--- src/rtl/csa_pkg.sv ---
// Shared definitions for the pipelined conditional-sum adder.
//   cand_t    : per-bit candidate record. sum0/c0 are the sum bit and the carry
//               out of this bit assuming the enclosing block's carry-in is 0;
//               sum1/c1 are the same assuming carry-in 1. The carry fields of
//               a block's top bit are the block carry-out candidates.
//   clog2     : ceiling log2 usable in constant expressions.
//   width_ok  : legality test for the adder width (power of two, 4..64).
package csa_pkg;

  typedef struct packed {
    logic sum0;
    logic c0;
    logic sum1;
    logic c1;
  } cand_t;

  function automatic int clog2(input int value);
    int r;
    r = 0;
    for (int i = 0; i < 31; i++) begin
      if ((1 << i) < value) r = i + 1;
    end
    return r;
  endfunction

  function automatic bit width_ok(input int w);
    return (w >= 4) && (w <= 64) && ((w & (w - 1)) == 0);
  endfunction

endpackage

--- src/rtl/csa_merge_level.sv ---
// One registered merge level of the conditional-sum tree.
// Pairs adjacent BLK-bit candidate blocks into 2*BLK-bit blocks: the upper half
// of each pair takes, for each carry-in assumption, the candidate selected by
// the lower half's carry-out under that same assumption; the lower half passes
// through. Carry-in select, operand sign bits and the valid bit travel along.
// Ports:
//   clk, rst_n        clock, asynchronous active-low reset
//   adv               pipeline advance enable
//   src_vld/ce/xm/ym  valid, effective carry-in, X MSB, effective Y MSB in
//   src_cand          BLK*NBLK candidate records in
//   vld/ce/xm/ym      registered sidebands out
//   cand              registered merged candidate records out
module csa_merge_level
  import csa_pkg::*;
#(
  parameter int BLK  = 1,
  parameter int NBLK = 8
) (
  input  logic                   clk,
  input  logic                   rst_n,
  input  logic                   adv,
  input  logic                   src_vld,
  input  logic                   src_ce,
  input  logic                   src_xm,
  input  logic                   src_ym,
  input  cand_t [BLK*NBLK-1:0]   src_cand,
  output logic                   vld,
  output logic                   ce,
  output logic                   xm,
  output logic                   ym,
  output cand_t [BLK*NBLK-1:0]   cand
);

  localparam int W = BLK * NBLK;

  cand_t [W-1:0] merged;

  for (genvar j = 0; j < W; j++) begin : g_bit
    if ((j % (2 * BLK)) >= BLK) begin : g_upper
      // Top bit of the lower half of this pair holds that half's carry-out.
      localparam int LOW_TOP = (j / (2 * BLK)) * (2 * BLK) + BLK - 1;
      assign merged[j] = '{
        sum0: src_cand[LOW_TOP].c0 ? src_cand[j].sum1 : src_cand[j].sum0,
        c0:   src_cand[LOW_TOP].c0 ? src_cand[j].c1   : src_cand[j].c0,
        sum1: src_cand[LOW_TOP].c1 ? src_cand[j].sum1 : src_cand[j].sum0,
        c1:   src_cand[LOW_TOP].c1 ? src_cand[j].c1   : src_cand[j].c0
      };
    end else begin : g_lower
      assign merged[j] = src_cand[j];
    end
  end

  // Stage boundary: merged blocks of 2*BLK bits
  always_ff @(posedge clk or negedge rst_n) begin
    if (!rst_n) begin
      vld  <= 1'b0;
      ce   <= 1'b0;
      xm   <= 1'b0;
      ym   <= 1'b0;
      cand <= '0;
    end else if (adv) begin
      vld  <= src_vld;
      ce   <= src_ce;
      xm   <= src_xm;
      ym   <= src_ym;
      cand <= merged;
    end
  end

endmodule

--- src/rtl/cond_sum_adder_pipe.sv ---
// Pipelined conditional-sum adder/subtractor with valid/ready handshake.
// S0 registers per-bit candidates, LOG2W-1 merge levels double the block size,
// and the final stage merges the two halves, selects the candidate matching the
// effective carry-in and registers sum, carry-out and signed overflow.
// Latency LOG2W+1 cycles, one operation per cycle, stall-all back-pressure.
// Ports:
//   clk, rst_n                 clock, asynchronous active-low reset
//   in_valid, in_ready         operand handshake
//   in_x, in_y, in_cin, in_sub operands, carry-in (add only), 1 = X - Y
//   out_valid, out_ready       result handshake
//   out_sum, out_cout, out_ovf result, carry-out (1 = no borrow), overflow
module cond_sum_adder_pipe
  import csa_pkg::*;
#(
  parameter int WIDTH = 8
) (
  input  logic             clk,
  input  logic             rst_n,
  input  logic             in_valid,
  output logic             in_ready,
  input  logic [WIDTH-1:0] in_x,
  input  logic [WIDTH-1:0] in_y,
  input  logic             in_cin,
  input  logic             in_sub,
  output logic             out_valid,
  input  logic             out_ready,
  output logic [WIDTH-1:0] out_sum,
  output logic             out_cout,
  output logic             out_ovf
);

  localparam int LOG2W = clog2(WIDTH);
  localparam int LAST  = LOG2W - 1;
  localparam int HALF  = WIDTH / 2;

  if (!width_ok(WIDTH)) begin : g_bad_width
    $error("cond_sum_adder_pipe: WIDTH must be a power of two in 4..64");
  end

  logic adv;

  // The whole pipe moves together; it only stops when a result is waiting.
  assign adv      = !out_valid || out_ready;
  assign in_ready = adv;

  logic [WIDTH-1:0]  ye;
  logic              ce;
  cand_t [WIDTH-1:0] cand_s0;

  assign ye = in_sub ? ~in_y : in_y;
  assign ce = in_sub | in_cin;

  for (genvar i = 0; i < WIDTH; i++) begin : g_s0
    assign cand_s0[i] = '{
      sum0: in_x[i] ^ ye[i],
      c0:   in_x[i] & ye[i],
      sum1: ~(in_x[i] ^ ye[i]),
      c1:   in_x[i] | ye[i]
    };
  end

  logic              vld_p0, ce_p0, xm_p0, ym_p0;
  cand_t [WIDTH-1:0] cand_p0;

  // Stage boundary S0: single-bit candidates; operands only captured when valid
  always_ff @(posedge clk or negedge rst_n) begin
    if (!rst_n) begin
      vld_p0  <= 1'b0;
      ce_p0   <= 1'b0;
      xm_p0   <= 1'b0;
      ym_p0   <= 1'b0;
      cand_p0 <= '0;
    end else if (adv) begin
      vld_p0 <= in_valid;
      if (in_valid) begin
        ce_p0   <= ce;
        xm_p0   <= in_x[WIDTH-1];
        ym_p0   <= ye[WIDTH-1];
        cand_p0 <= cand_s0;
      end
    end
  end

  // Index k holds the output of merge level k (blocks of 2^k bits); 0 is S0.
  logic              vld_lvl  [LOG2W];
  logic              ce_lvl   [LOG2W];
  logic              xm_lvl   [LOG2W];
  logic              ym_lvl   [LOG2W];
  cand_t [WIDTH-1:0] cand_lvl [LOG2W];

  assign vld_lvl[0]  = vld_p0;
  assign ce_lvl[0]   = ce_p0;
  assign xm_lvl[0]   = xm_p0;
  assign ym_lvl[0]   = ym_p0;
  assign cand_lvl[0] = cand_p0;

  for (genvar k = 1; k < LOG2W; k++) begin : g_lvl
    csa_merge_level #(
      .BLK  (1 << (k - 1)),
      .NBLK (WIDTH >> (k - 1))
    ) u_merge (
      .clk      (clk),
      .rst_n    (rst_n),
      .adv      (adv),
      .src_vld  (vld_lvl[k-1]),
      .src_ce   (ce_lvl[k-1]),
      .src_xm   (xm_lvl[k-1]),
      .src_ym   (ym_lvl[k-1]),
      .src_cand (cand_lvl[k-1]),
      .vld      (vld_lvl[k]),
      .ce       (ce_lvl[k]),
      .xm       (xm_lvl[k]),
      .ym       (ym_lvl[k]),
      .cand     (cand_lvl[k])
    );
  end

  // Last merge and carry-in selection fused: the lower half resolves with the
  // real carry-in, and its resolved carry-out picks the upper half's candidate.
  logic             hc;
  logic [WIDTH-1:0] sum_fin;
  logic             cout_fin;

  assign hc = ce_lvl[LAST] ? cand_lvl[LAST][HALF-1].c1 : cand_lvl[LAST][HALF-1].c0;

  for (genvar j = 0; j < WIDTH; j++) begin : g_fin
    if (j < HALF) begin : g_lo
      assign sum_fin[j] = ce_lvl[LAST] ? cand_lvl[LAST][j].sum1 : cand_lvl[LAST][j].sum0;
    end else begin : g_hi
      assign sum_fin[j] = hc ? cand_lvl[LAST][j].sum1 : cand_lvl[LAST][j].sum0;
    end
  end

  assign cout_fin = hc ? cand_lvl[LAST][WIDTH-1].c1 : cand_lvl[LAST][WIDTH-1].c0;

  // Stage boundary: final result register
  always_ff @(posedge clk or negedge rst_n) begin
    if (!rst_n) begin
      out_valid <= 1'b0;
      out_sum   <= '0;
      out_cout  <= 1'b0;
      out_ovf   <= 1'b0;
    end else if (adv) begin
      out_valid <= vld_lvl[LAST];
      out_sum   <= sum_fin;
      out_cout  <= cout_fin;
      out_ovf   <= (xm_lvl[LAST] == ym_lvl[LAST]) && (sum_fin[WIDTH-1] != xm_lvl[LAST]);
    end
  end

endmodule

--- config.mk ---
export PLATFORM = asap7
export DESIGN_NAME = cond_sum_adder_pipe
export DESIGN_NICKNAME = d
export VERILOG_FILES = /design/src/rtl/csa_pkg.sv /design/src/rtl/csa_merge_level.sv /design/src/rtl/cond_sum_adder_pipe.sv
export SDC_FILE = /design/constraint.sdc
export NUM_CORES = 1
export LEC_CHECK = 0
export BUFFER_PORTS_ARGS = -buffer_cell BUFx2_ASAP7_75t_R
export CAP_MARGIN = 10
export CORE_MARGIN = 2.5
export CORE_UTILIZATION = 35
export CORNER = BC
export CTS_CLUSTER_SIZE = 30
export DETAILED_ROUTE_END_ITERATION = 16
export PLACE_DENSITY = 0.49
export SYNTH_ARGS = -nofsm -noshare
export SYNTH_HDL_FRONTEND = slang
export SYNTH_SLANG_ARGS = --single-unit
--- constraint.sdc ---
# times in ps, capacitances in fF
create_clock -name clk -period 260 [get_ports clk]
set_input_delay 39 -clock clk [delete_from_list [all_inputs] [get_ports clk]]
set_output_delay 39 -clock clk [all_outputs]
set_load 3 [all_outputs]
==> out/qor.yml, run 1 <==
final_layout:
  drive_gt1_share_pct: 28.40
  syn2layout_area_growth_pct: 14.45
  multiInputGateArea_um2: 26.07
  fillers: 956
  final_cell_mix: "DFFASRHQNx1 (99), TIEHIx1 (99), INVx1 (69), NAND2x1 (50), AO21x1 (43)"
  fin_nets: 594
  regArea_um2: 37.53
  n_antenna_cell: 0
clocking:
  cts_tree: "built"
  cts_buffer_depth: 2
  numCtsBuffers: 9
  root_buffer: "BUFx4"
  h-tree-depth: 3
  clkTransAtPathRegs_ps: 19
  clk_latency_ps: 49
  cts_num_sinks: 99
sta:
  setup_tns_ps: 0
  tightest_slew_ps: 88.22
  setup_viol: 0
  finalCritPeriodShare_pct: 91.45
  finalCriticalPeriod_ps: 237.8
  drv_slew: 0
  finalHoldViolCount: 0
  fmax_mhz: 4206
  relSlewSlack_pct: 72.43
  rsz0062_at_grt: "no"
  skew_ps: 3.302
placement:
  portBuffers: 33
  place.gp.congestion: 0.5093
  place_hpwl_um: 827.3
power_and_ir_drop:
  clkPwrFrac_pct: 12.6
  p_int_w: 0.001493
  leakage_nw: 34.70
  p_sw_w: 0.0007985
  powerDensity_nw_per_um2: 29050
  ir_worst_vdd_uv: 5930
  switching_share_pct: 34.85
  finalPower_w: 0.002291
  p_comb_share_pct: 39.3
  pwr-share-seq_pct: 48.1
synthesis:
  ys_types: 25
  yosysWarnings: 1
  syn-mean-instance-area_um2: 0.1549
  synth-seq-cells: 99
  synthCells: 445
  yosysSeqAreaShare_pct: 54.45
  synth_area_um2: 68.92
die:
  fp.dieArea_um2: 362.2
  start_util_pct: 35.79
  core-area_um2: 192.6
  die_x_um: 19.03
  ios: 34
  die_h_um: 19.03
  row_count: 51
detailed_routing:
  detail-route-antenna-nets: 0
  first_pass_iters: 4
  post_drt_wl_per_cell_um: 1.781
  vias_per_cell: 6.070
  routed.top_layer: "M5"
  wl_m4_um: 84
  drt-m2-wl_um: 566
  wl_m3_um: 524
  route.detailed.drc: 0
  initialDrtViolationCount: 111
  finalWirelength_um: 1204
  num_vias: 4103
worst_setup_path:
  crit_fanout: 42
  endpoint_kind: "output port"
  crit_path_start_kind: "flop"
  cp_data_arrival_time_ps: 199
  crit_required_ps: 221
  critPathKind: "reg2out"
min_path:
  min_path_type: "in2async"
run_status:
  status: "completed"
run:
  cap_violations: 0
grt:
  grt_pass1_vias: 3744
  grt_usage_pct: 4.173
  grt_max_degree: 54
  gr-total-overflow: 0
  grt_first_pass_wirelength_um: 1970
==> metal layers <==
metal / up-vias / track usage, %
M7: - / 0
M6: 0 / 0
M5: 0 / 1.362
M2: 2342 / 10.32
M1: 1600 / -
M3: 138 / 7.294
M4: 23 / 1.552
==> state kept, by name (all words and copies together), names as in the netlist <==
| name | flops |
|---|---|
| ce_p0 | 1 |
| out_valid | 1 |
| g_lvl.u_merge.cand | 44 |
| g_lvl.u_merge.ym | 2 |
| out_ovf | 1 |
| ym_p0 | 1 |
| g_lvl.u_merge.xm | 2 |
| xm_p0 | 1 |
| g_lvl.u_merge.vld | 2 |
| out_cout | 1 |
| out_sum | 8 |
| vld_p0 | 1 |
| g_lvl.u_merge.ce | 2 |
| cand_lvl | 32 |
==> logic make-up after synthesis <==
kind of cell	Yosys count	share of synthesized area (%)
AO/OA/AOI/OAI	142	21.98
flip-flops	99	54.45
buffers and inverters	96	7.785
AND/OR/NAND/NOR	91	11.99
XOR/XNOR	16	3.723
other	1	0.06347
==> synthesized netlist by cell type <==
cell type / count / area share, %
OR3x1: 11 / 1.4
AO221x1: 1 / 0.21
BUFx3: 6 / 0.76
NOR2x1: 1 / 0.13
AOI21x1: 16 / 2.7
BUFx6f: 4 / 0.85
NOR2x2: 1 / 0.21
AO21x2: 7 / 1.0
AND2x4: 1 / 0.21
AND2x2: 16 / 2.0
INVx3: 1 / 0.11
NAND2x2: 2 / 0.42
TIEHIx1: 1 / 0.063
AND3x1: 8 / 1.0
OA211x2: 37 / 6.3
DFFASRHQNx1: 99 / 54
AOI211x1: 5 / 1.3
XOR2x2: 16 / 3.7
INVx1: 69 / 4.4
NAND3x1: 1 / 0.23
NAND2x1: 50 / 6.3
OA21x2: 26 / 3.9
AO21x1: 43 / 5.5
BUFx2: 16 / 1.7
OAI21x1: 7 / 1.2
==> final timing paths <==
| kind | start | end | slack, ps | cells past startpoint |
|---|---|---|---|---|
| max | out_valid$_DFFE_PN0P_ | in_ready | 22 | 4 |
| min | rst_n | g_lvl[2].u_merge.ym$_DFFE_PN0P_ | 3 | 2 |
| max reg2reg | out_valid$_DFFE_PN0P_ | cand_lvl[77]$_DFFE_PN0P_ | 75 | 5 |
| min reg2reg | g_lvl[2].u_merge.vld$_DFFE_PN0P_ | out_valid$_DFFE_PN0P_ | 36 | 1 |
| max in group asynchronous | rst_n | g_lvl[2].u_merge.cand[30]$_DFFE_PN0P_ | 195 | 3 |
| min in group clk | in_x[7] | xm_p0$_DFFE_PN0P_ | 7 | 2 |
==> through the flow <==
stage          setup slack [ps]  area [um2]  util (%)  hold slack (ps)  std cells
2_1_floorplan             93.73       73.21         -            22.10        543
3_3_place_gp              36.55       76.98     39.97            37.86        657
3_5_place_dp              35.07       76.98     39.97            37.63        657
4_1_cts                  0.4201       78.54     40.78           0.8306        673
5_1_grt                   10.66       78.88     40.96           0.1283        676
6_report                  22.23       78.88     40.96            2.805        676
==> power by group through the flow <==
stage | combinational [W] | clock, W | sequential, W
3_5_place_dp | 0.000893 | 0 | 0.00112
2_1_floorplan | 0.000826 | 0 | 0.00107
5_1_grt | 0.000957 | 0.000312 | 0.00112
3_3_place_gp | 0.000886 | 0 | 0.00112
4_1_cts | 0.000903 | 0.000297 | 0.00111
6_report | 0.000901 | 0.000289 | 0.00110
==> worst max-delay path: stages (launching register included) <==
cell         delay (ps)
DFFASRHQNx1          50
NOR2x2               19
INVx4                17
BUFx10               28
BUFx2                24
==> final cells by class <==
type                       count  area share, %
clock buffer                  13          1.664
multi-input combinational    250          33.05
inverter                      70          3.937
tie                           99          5.490
timing repair buffer          43          4.510
sequential                    99          47.58
tap                          102          3.771
==> timing repair <==
action,in CTS,in global routing
gates resized for setup,0,2
endpoints found under the hold margin,9,0
cloned,1,0
hold buffers,1,0
setup buffers,1,3
setup endpoints to repair,1,1
pin swaps,1,1
(Power assumes the default switching activity.)
==> run 2, diff against run 1 <==
- CORE_UTILIZATION: 35 -> 30
- PLACE_DENSITY: 0.49 -> 0.43
==> run 2 against run 1 <==
Global-route usage decreased by 0.35 points. Sequential share of layout area decreased by 0.18 points. Wire length increased by 3.7%. Die area increased by 12%. Sequential cell count unchanged. First-iteration DRC count decreased by 2.7%. Non-clock buffer count decreased by 5. Setup slack improved by 30 ps. Final area increased by 0.37%. Register-to-register slack got worse by 13 ps. Critical endpoint unchanged.
==> out/qor.yml, run 2 (synthesized netlist as in run 1, its figures left out) <==
placement:
  portBuffers: 33  # unchanged
  place_hpwl_um: 873.4  # was 827.3 um
  place.gp.congestion: 0.5162  # was 0.5093
  post_dp_cell_area_um2: 77.22  # was 76.98 um2
clocking:
  h-tree-depth: 3  # unchanged
  clkTransAtPathRegs_ps: 23  # was 19 ps
  cts_num_sinks: 99  # unchanged
  clk_latency_ps: 50  # was 49 ps
  cts_hold_buf: 0  # was 1
  numCtsBuffers: 9  # unchanged
  root_buffer: "BUFx4"  # unchanged
  ctsResizeCount: 0  # unchanged
  postCtsSetupRepairBufs: 0  # was 1
  cts_tree: "built"  # unchanged
  cts_buffer_depth: 2  # unchanged
final_layout:
  syn2layout_area_growth_pct: 14.87  # was 14.45%
  fin_nets: 588  # was 594
  final_area_um2: 79.17  # was 78.88 um2
  fillers: 1119  # was 956
  final_cell_mix: "DFFASRHQNx1 (99), TIEHIx1 (99), INVx1 (69), NAND2x1 (50), AO21x1 (43)"  # unchanged
  drive_gt1_share_pct: 28.20  # was 28.40%
  largest_reg_flops: 44  # unchanged
  n_antenna_cell: 0  # unchanged
  top_register: "g_lvl.u_merge.cand"  # unchanged
die:
  die_h_um: 20.16  # was 19.03 um
  row_count: 55  # was 51
  ios: 34  # unchanged
  fp.dieArea_um2: 406.3  # was 362.2 um2
  die_x_um: 20.16  # was 19.03 um
  start_util_pct: 30.80  # was 35.79%
  core-area_um2: 223.7  # was 192.6 um2
sta:
  setup_tns_ps: 0  # unchanged
  rsz0062_at_grt: "no"  # unchanged
  relSlewSlack_pct: 56.39  # was 72.43%
  finalCritPeriodShare_pct: 80.01  # was 91.45%
  fmax_mhz: 4807  # was 4206 MHz
  tightest_slew_ps: 139.5  # was 88.22 ps
  setup_viol: 0  # unchanged
  drv_slew: 0  # unchanged
  finalHoldViolCount: 0  # unchanged
  finalCriticalPeriod_ps: 208.0  # was 237.8 ps
  skew_ps: 4.168  # was 3.302 ps
worst_setup_path:
  max_stage_delay_ps: 53  # was 50 ps
  crit_required_ps: 221  # about the same
  crit_fanout: 18  # was 42
  crit_path_start_kind: "flop"  # unchanged
  path_cells: "NOR2x2 > INVx3 > BUFx2"  # was NOR2x2 > INVx4 > BUFx10 > BUFx2
  endpoint_kind: "output port"  # unchanged
  cp_data_arrival_time_ps: 169  # was 199 ps
  crit_path_top_delay_cell: "DFFASRHQNx1"  # unchanged
  critPathKind: "reg2out"  # unchanged
detailed_routing:
  initialDrtViolationCount: 108  # was 111
  route.detailed.drc: 0  # unchanged
  num_vias: 4077  # was 4103
  finalWirelength_um: 1248  # was 1204 um
  post_drt_wl_per_cell_um: 1.833  # was 1.781 um
  vias_per_cell: 5.987  # was 6.070
  first_pass_iters: 3  # was 4
  detail-route-antenna-nets: 0  # unchanged
grt:
  grt_pass1_vias: 3637  # was 3744
  grt_first_pass_wirelength_um: 2008  # was 1970 um
  busiest_layer: "M2"  # unchanged
  grt_usage_pct: 3.825  # was 4.173%
  gr-total-overflow: 0  # unchanged
  m4_usage_pct: 1.594  # was 1.552%
  globalRoutem3Util_pct: 6.371  # was 7.294%
  grt_max_degree: 74  # was 54
  use_m2_pct: 9.884  # was 10.32%
power_and_ir_drop:
  leakage_nw: 34.85  # was 34.70 nW
  powerDensity_nw_per_um2: 29800  # was 29050 nW/um2
  ir_worst_vdd_uv: 8570  # was 5930 uV
run:
  cap_violations: 0  # unchanged
min_path:
  min_path_type: "in2reg"  # was in2async
run_status:
  status: "completed"  # unchanged
## run 2: changes by cell type in the layout (fill, tap and decap cells not counted), sizes merged
cell and delta:
BUF -2, NOR2 -1
## run 2: critical path: cells and delay by family (launching register included)
kind / cells / cell delay, ps
simple gates: 1 / 16
buf+inv: 2 / 43
flops: 1 / 53
## run 2: final cells by class
cell class              instances  area, um2  share of cell area, %
repair buffers                 38      3.076                  3.886
clock buffers                  16      1.954                  2.468
well taps                     110      3.208                  4.052
multi-input cells             249      25.98                  32.82
flip-flops and latches         99      37.53                  47.40
tie cells                      99      4.330                  5.470
inverters                      70      3.091                  3.904
## run 2: path summary, 6_finish.rpt
kind	slack (ps)	startpoint	cells after the start	endpoint
setup / recovery	52	out_valid$_DFFE_PN0P_	3	in_ready
hold / removal	5	out_ready	3	out_sum[7]$_DFFE_PN0P_
setup reg to reg	62	out_valid$_DFFE_PN0P_	5	cand_lvl[72]$_DFFE_PN0P_
hold reg to reg	36	g_lvl[2].u_merge.vld$_DFFE_PN0P_	1	out_valid$_DFFE_PN0P_
max in group asynchronous	175	rst_n	2	cand_lvl[66]$_DFFE_PN0P_
min in group asynchronous	6	rst_n	1	out_sum[3]$_DFFE_PN0P_
## run 2: metrics by stage
| step | hold WS [ps] | setup WS [ps] | utilization [%] | std cells | power [W] |
|---|---|---|---|---|---|
| finish | 4.977 | 51.97 | 35.39 | 681 | 0.002359 |
| global route | 2.088 | 45.22 | 35.39 | 681 | 0.002461 |
| CTS | 3.391 | 50.19 | 35.39 | 681 | 0.002385 |
| detailed placement | 36.54 | 70.93 | 34.51 | 665 | 0.002023 |
| global placement | 36.79 | 72.04 | 34.51 | 665 | 0.002016 |
| floorplan | 22.10 | 93.73 | - | 543 | 0.001900 |
## run 2: layer usage
metal  vias up  routed length [um]
M1        1590                   -
M2        2349                 612
M3         115                 526
M4          23                  82
M5           0                  26
M6           0                   0
M7           -                   0
## run 2: power breakdown
group	internal, W	switching, W
Sequential	0.000911	0.000196
Clock	0.000184	0.000183
Combinational	0.000458	0.000427
==> run 3, diff against run 2 <==
- clock period: 260 -> 195 ps (I/O delays scaled with it)
==> run 3 against run 2 <==
Global-route usage is 0.079 points higher. Worst hold slack worse by 1.9 ps. Critical endpoint unchanged. Register-to-register slack worse by 46 ps. Largest cell class unchanged. Final area is 2.8% higher. Sequential power is 32% higher. First-iteration DRC count is 10% lower. Clock power is 25% higher. Critical path type unchanged. Critical path depth is 1 higher. Sequential share of layout area is 1.3 points lower. Sequential cell count stayed put. Non-clock buffer count is 25 higher.
==> out/qor.yml, run 3 (synthesized netlist as in run 1, its figures left out) <==
worst_setup_path:
  crit_required_ps: 166  # was 221 ps
  critPathKind: "reg2out"  # unchanged
  endpoint_kind: "output port"  # unchanged
  crit_path_start_kind: "flop"  # unchanged
  crit_fanout: 11  # was 18
  cp_data_arrival_time_ps: 155  # was 169 ps
power_and_ir_drop:
  leakage_nw: 36.78  # was 34.85 nW
  clkPwrFrac_pct: 14.4  # was 15.6%
  p_comb_share_pct: 39.3  # was 37.6%
  p_sw_w: 0.001093  # was 0.0008065 W
  p_int_w: 0.002086  # was 0.001553 W
  switching_share_pct: 34.37  # was 34.19%
  powerDensity_nw_per_um2: 39070  # was 29800 nW/um2
  pwr-share-seq_pct: 46.3  # was 46.9%
  ir_worst_vdd_uv: 7972  # was 8570 uV
sta:
  drv_slew: 0  # unchanged
  fmax_mhz: 5435
  setup_viol: 0  # unchanged
  finalCritPeriodShare_pct: 94.35
  relSlewSlack_pct: 69.16  # was 56.39%
  tightest_slew_ps: 98.68  # was 139.5 ps
  rsz0062_at_grt: "no"  # unchanged
  setup_tns_ps: 0  # unchanged
  finalHoldViolCount: 0  # unchanged
  finalCriticalPeriod_ps: 184.0
  skew_ps: 3.591  # was 4.168 ps
die:
  row_count: 55  # unchanged
  ios: 34  # unchanged
  start_util_pct: 30.80  # unchanged
  die_x_um: 20.16  # unchanged
  core-area_um2: 223.7  # unchanged
  die_h_um: 20.16  # unchanged
  fp.dieArea_um2: 406.3  # unchanged
placement:
  place_hpwl_um: 940.3  # was 873.4 um
  place.gp.congestion: 0.5113  # was 0.5162
  dp.cells: 676  # was 665
  portBuffers: 33  # unchanged
grt:
  m4_usage_pct: 1.395  # was 1.594%
  grt_usage_pct: 3.903  # was 3.825%
  gr-total-overflow: 0  # unchanged
  busiest_layer: "M2"  # unchanged
  grt_pass1_vias: 3730  # was 3637
  use_m2_pct: 9.850  # was 9.884%
  globalRoutem3Util_pct: 6.777  # was 6.371%
  grt_max_degree: 74  # unchanged
  grt_first_pass_wirelength_um: 2035  # was 2008 um
final_layout:
  top_register: "g_lvl.u_merge.cand"  # unchanged
  syn2layout_area_growth_pct: 18.07  # was 14.87%
  fin_cells: 704  # was 681
  n_antenna_cell: 0  # unchanged
  fillers: 1123  # was 1119
  final_cell_mix: "DFFASRHQNx1 (99), TIEHIx1 (99), INVx1 (69), NAND2x1 (50), AO21x1 (43)"  # unchanged
  drive_gt1_share_pct: 30.98  # was 28.20%
  regArea_um2: 37.53  # unchanged
  fin_nets: 613  # was 588
  largest_reg_flops: 44  # unchanged
  multiInputGateArea_um2: 25.98  # unchanged
detailed_routing:
  route.detailed.drc: 0  # unchanged
  drt-m2-wl_um: 640  # was 612 um
  wl_m3_um: 554  # was 526 um
  first_pass_iters: 2  # was 3
  initialDrtViolationCount: 97  # was 108
  wl_m4_um: 72  # was 82 um
  detail-route-antenna-nets: 0  # unchanged
  vias_per_cell: 5.849  # was 5.987
  post_drt_wl_per_cell_um: 1.838  # was 1.833 um
  finalWirelength_um: 1294  # was 1248 um
  num_vias: 4118  # was 4077
clocking:
  clkTransAtPathRegs_ps: 21  # was 23 ps
  clk_latency_ps: 49  # was 50 ps
  cts_buffer_depth: 2  # unchanged
  root_buffer: "BUFx4"  # unchanged
  cts_num_sinks: 99  # unchanged
  cts_tree: "built"  # unchanged
  numCtsBuffers: 9  # unchanged
  h-tree-depth: 3  # unchanged
run_status:
  status: "completed"  # unchanged
run:
  cap_violations: 0  # unchanged
min_path:
  min_path_type: "in2reg"  # unchanged
run 3: cell count changes in the layout (fill, tap and decap cells not counted):
cell / change
BUFx12f: +1
INVx3: +1
BUFx2: +4
BUFx8: -1
BUFx6f: +3
BUFx3: +15
run 3: path summary, 6_finish.rpt:
kind                                                       start                                    end  slack [ps]  cells past startpoint
max in group asynchronous                                  rst_n               cand_lvl[65]$_DFFE_PN0P_         160                      3
worst max-delay path                       out_valid$_DFFE_PN0P_                               in_ready          11                      4
worst max register to register             out_valid$_DFFE_PN0P_  g_lvl[1].u_merge.cand[20]$_DFFE_PN0P_          16                      7
worst min-delay path                                     in_x[5]               cand_lvl[86]$_DFFE_PN0P_           3                      3
worst min register to register  g_lvl[2].u_merge.vld$_DFFE_PN0P_                  out_valid$_DFFE_PN0P_          37                      1
min in group asynchronous                                  rst_n  g_lvl[1].u_merge.cand[17]$_DFFE_PN0P_           8                      3
run 3: through the flow:
stage          area [um2]  hold WS [ps]  setup WS (ps)  power (W)  util (%)
2_1_floorplan       73.21         12.35          31.61   0.002534         -
3_3_place_gp        78.35         36.67          24.13   0.002725     35.02
3_5_place_dp        78.35         36.63          23.64   0.002733     35.02
4_1_cts             80.58        0.2790         0.6781   0.003190     36.02
5_1_grt             81.37        0.5667          5.406   0.003309     36.37
6_report            81.37         3.043          11.01   0.003179     36.37
run 3: layout make-up:
cell class,instances,share of cell area (%)
Clock buffer,13,2.007
Clock inverter,1,0.08959
Tie cell,99,5.322
Inverter,70,3.799
Multi-Input combinational cell,249,31.93
Timing Repair Buffer,63,6.791
Sequential cell,99,46.12
Tap cell,110,3.942
run 3: routing by layer:
metal,share of wire [%],vias up
M4,5.6,17
M2,49,2373
M1,-,1638
M5,2.0,0
M3,43,90
M7,0,-
M6,0,0
run 3: what timing repair did:
action                                  CTS  global route
setup buffers                             1             7
hold buffers                              5             2
pin swaps                                 1             1
endpoints found under the setup margin    1             1
resized for setup                         3             1
hold endpoints to repair                 16             2
run 3: critical path: stages (launching register included):
cell	delay, ps
DFFASRHQNx1	50
NOR2x2	15
INVx3	10
BUFx12f	14
BUFx6f	14
run 3: power groups by stage:
| stage | registers [W] | logic, W | clock network, W |
|---|---|---|---|
| finish | 0.00147 | 0.00125 | 0.000458 |
| global route | 0.00150 | 0.00133 | 0.000487 |
| CTS | 0.00148 | 0.00124 | 0.000469 |
| detailed placement | 0.00150 | 0.00123 | 0 |
| global placement | 0.00150 | 0.00122 | 0 |
| floorplan | 0.00143 | 0.00110 | 0 |
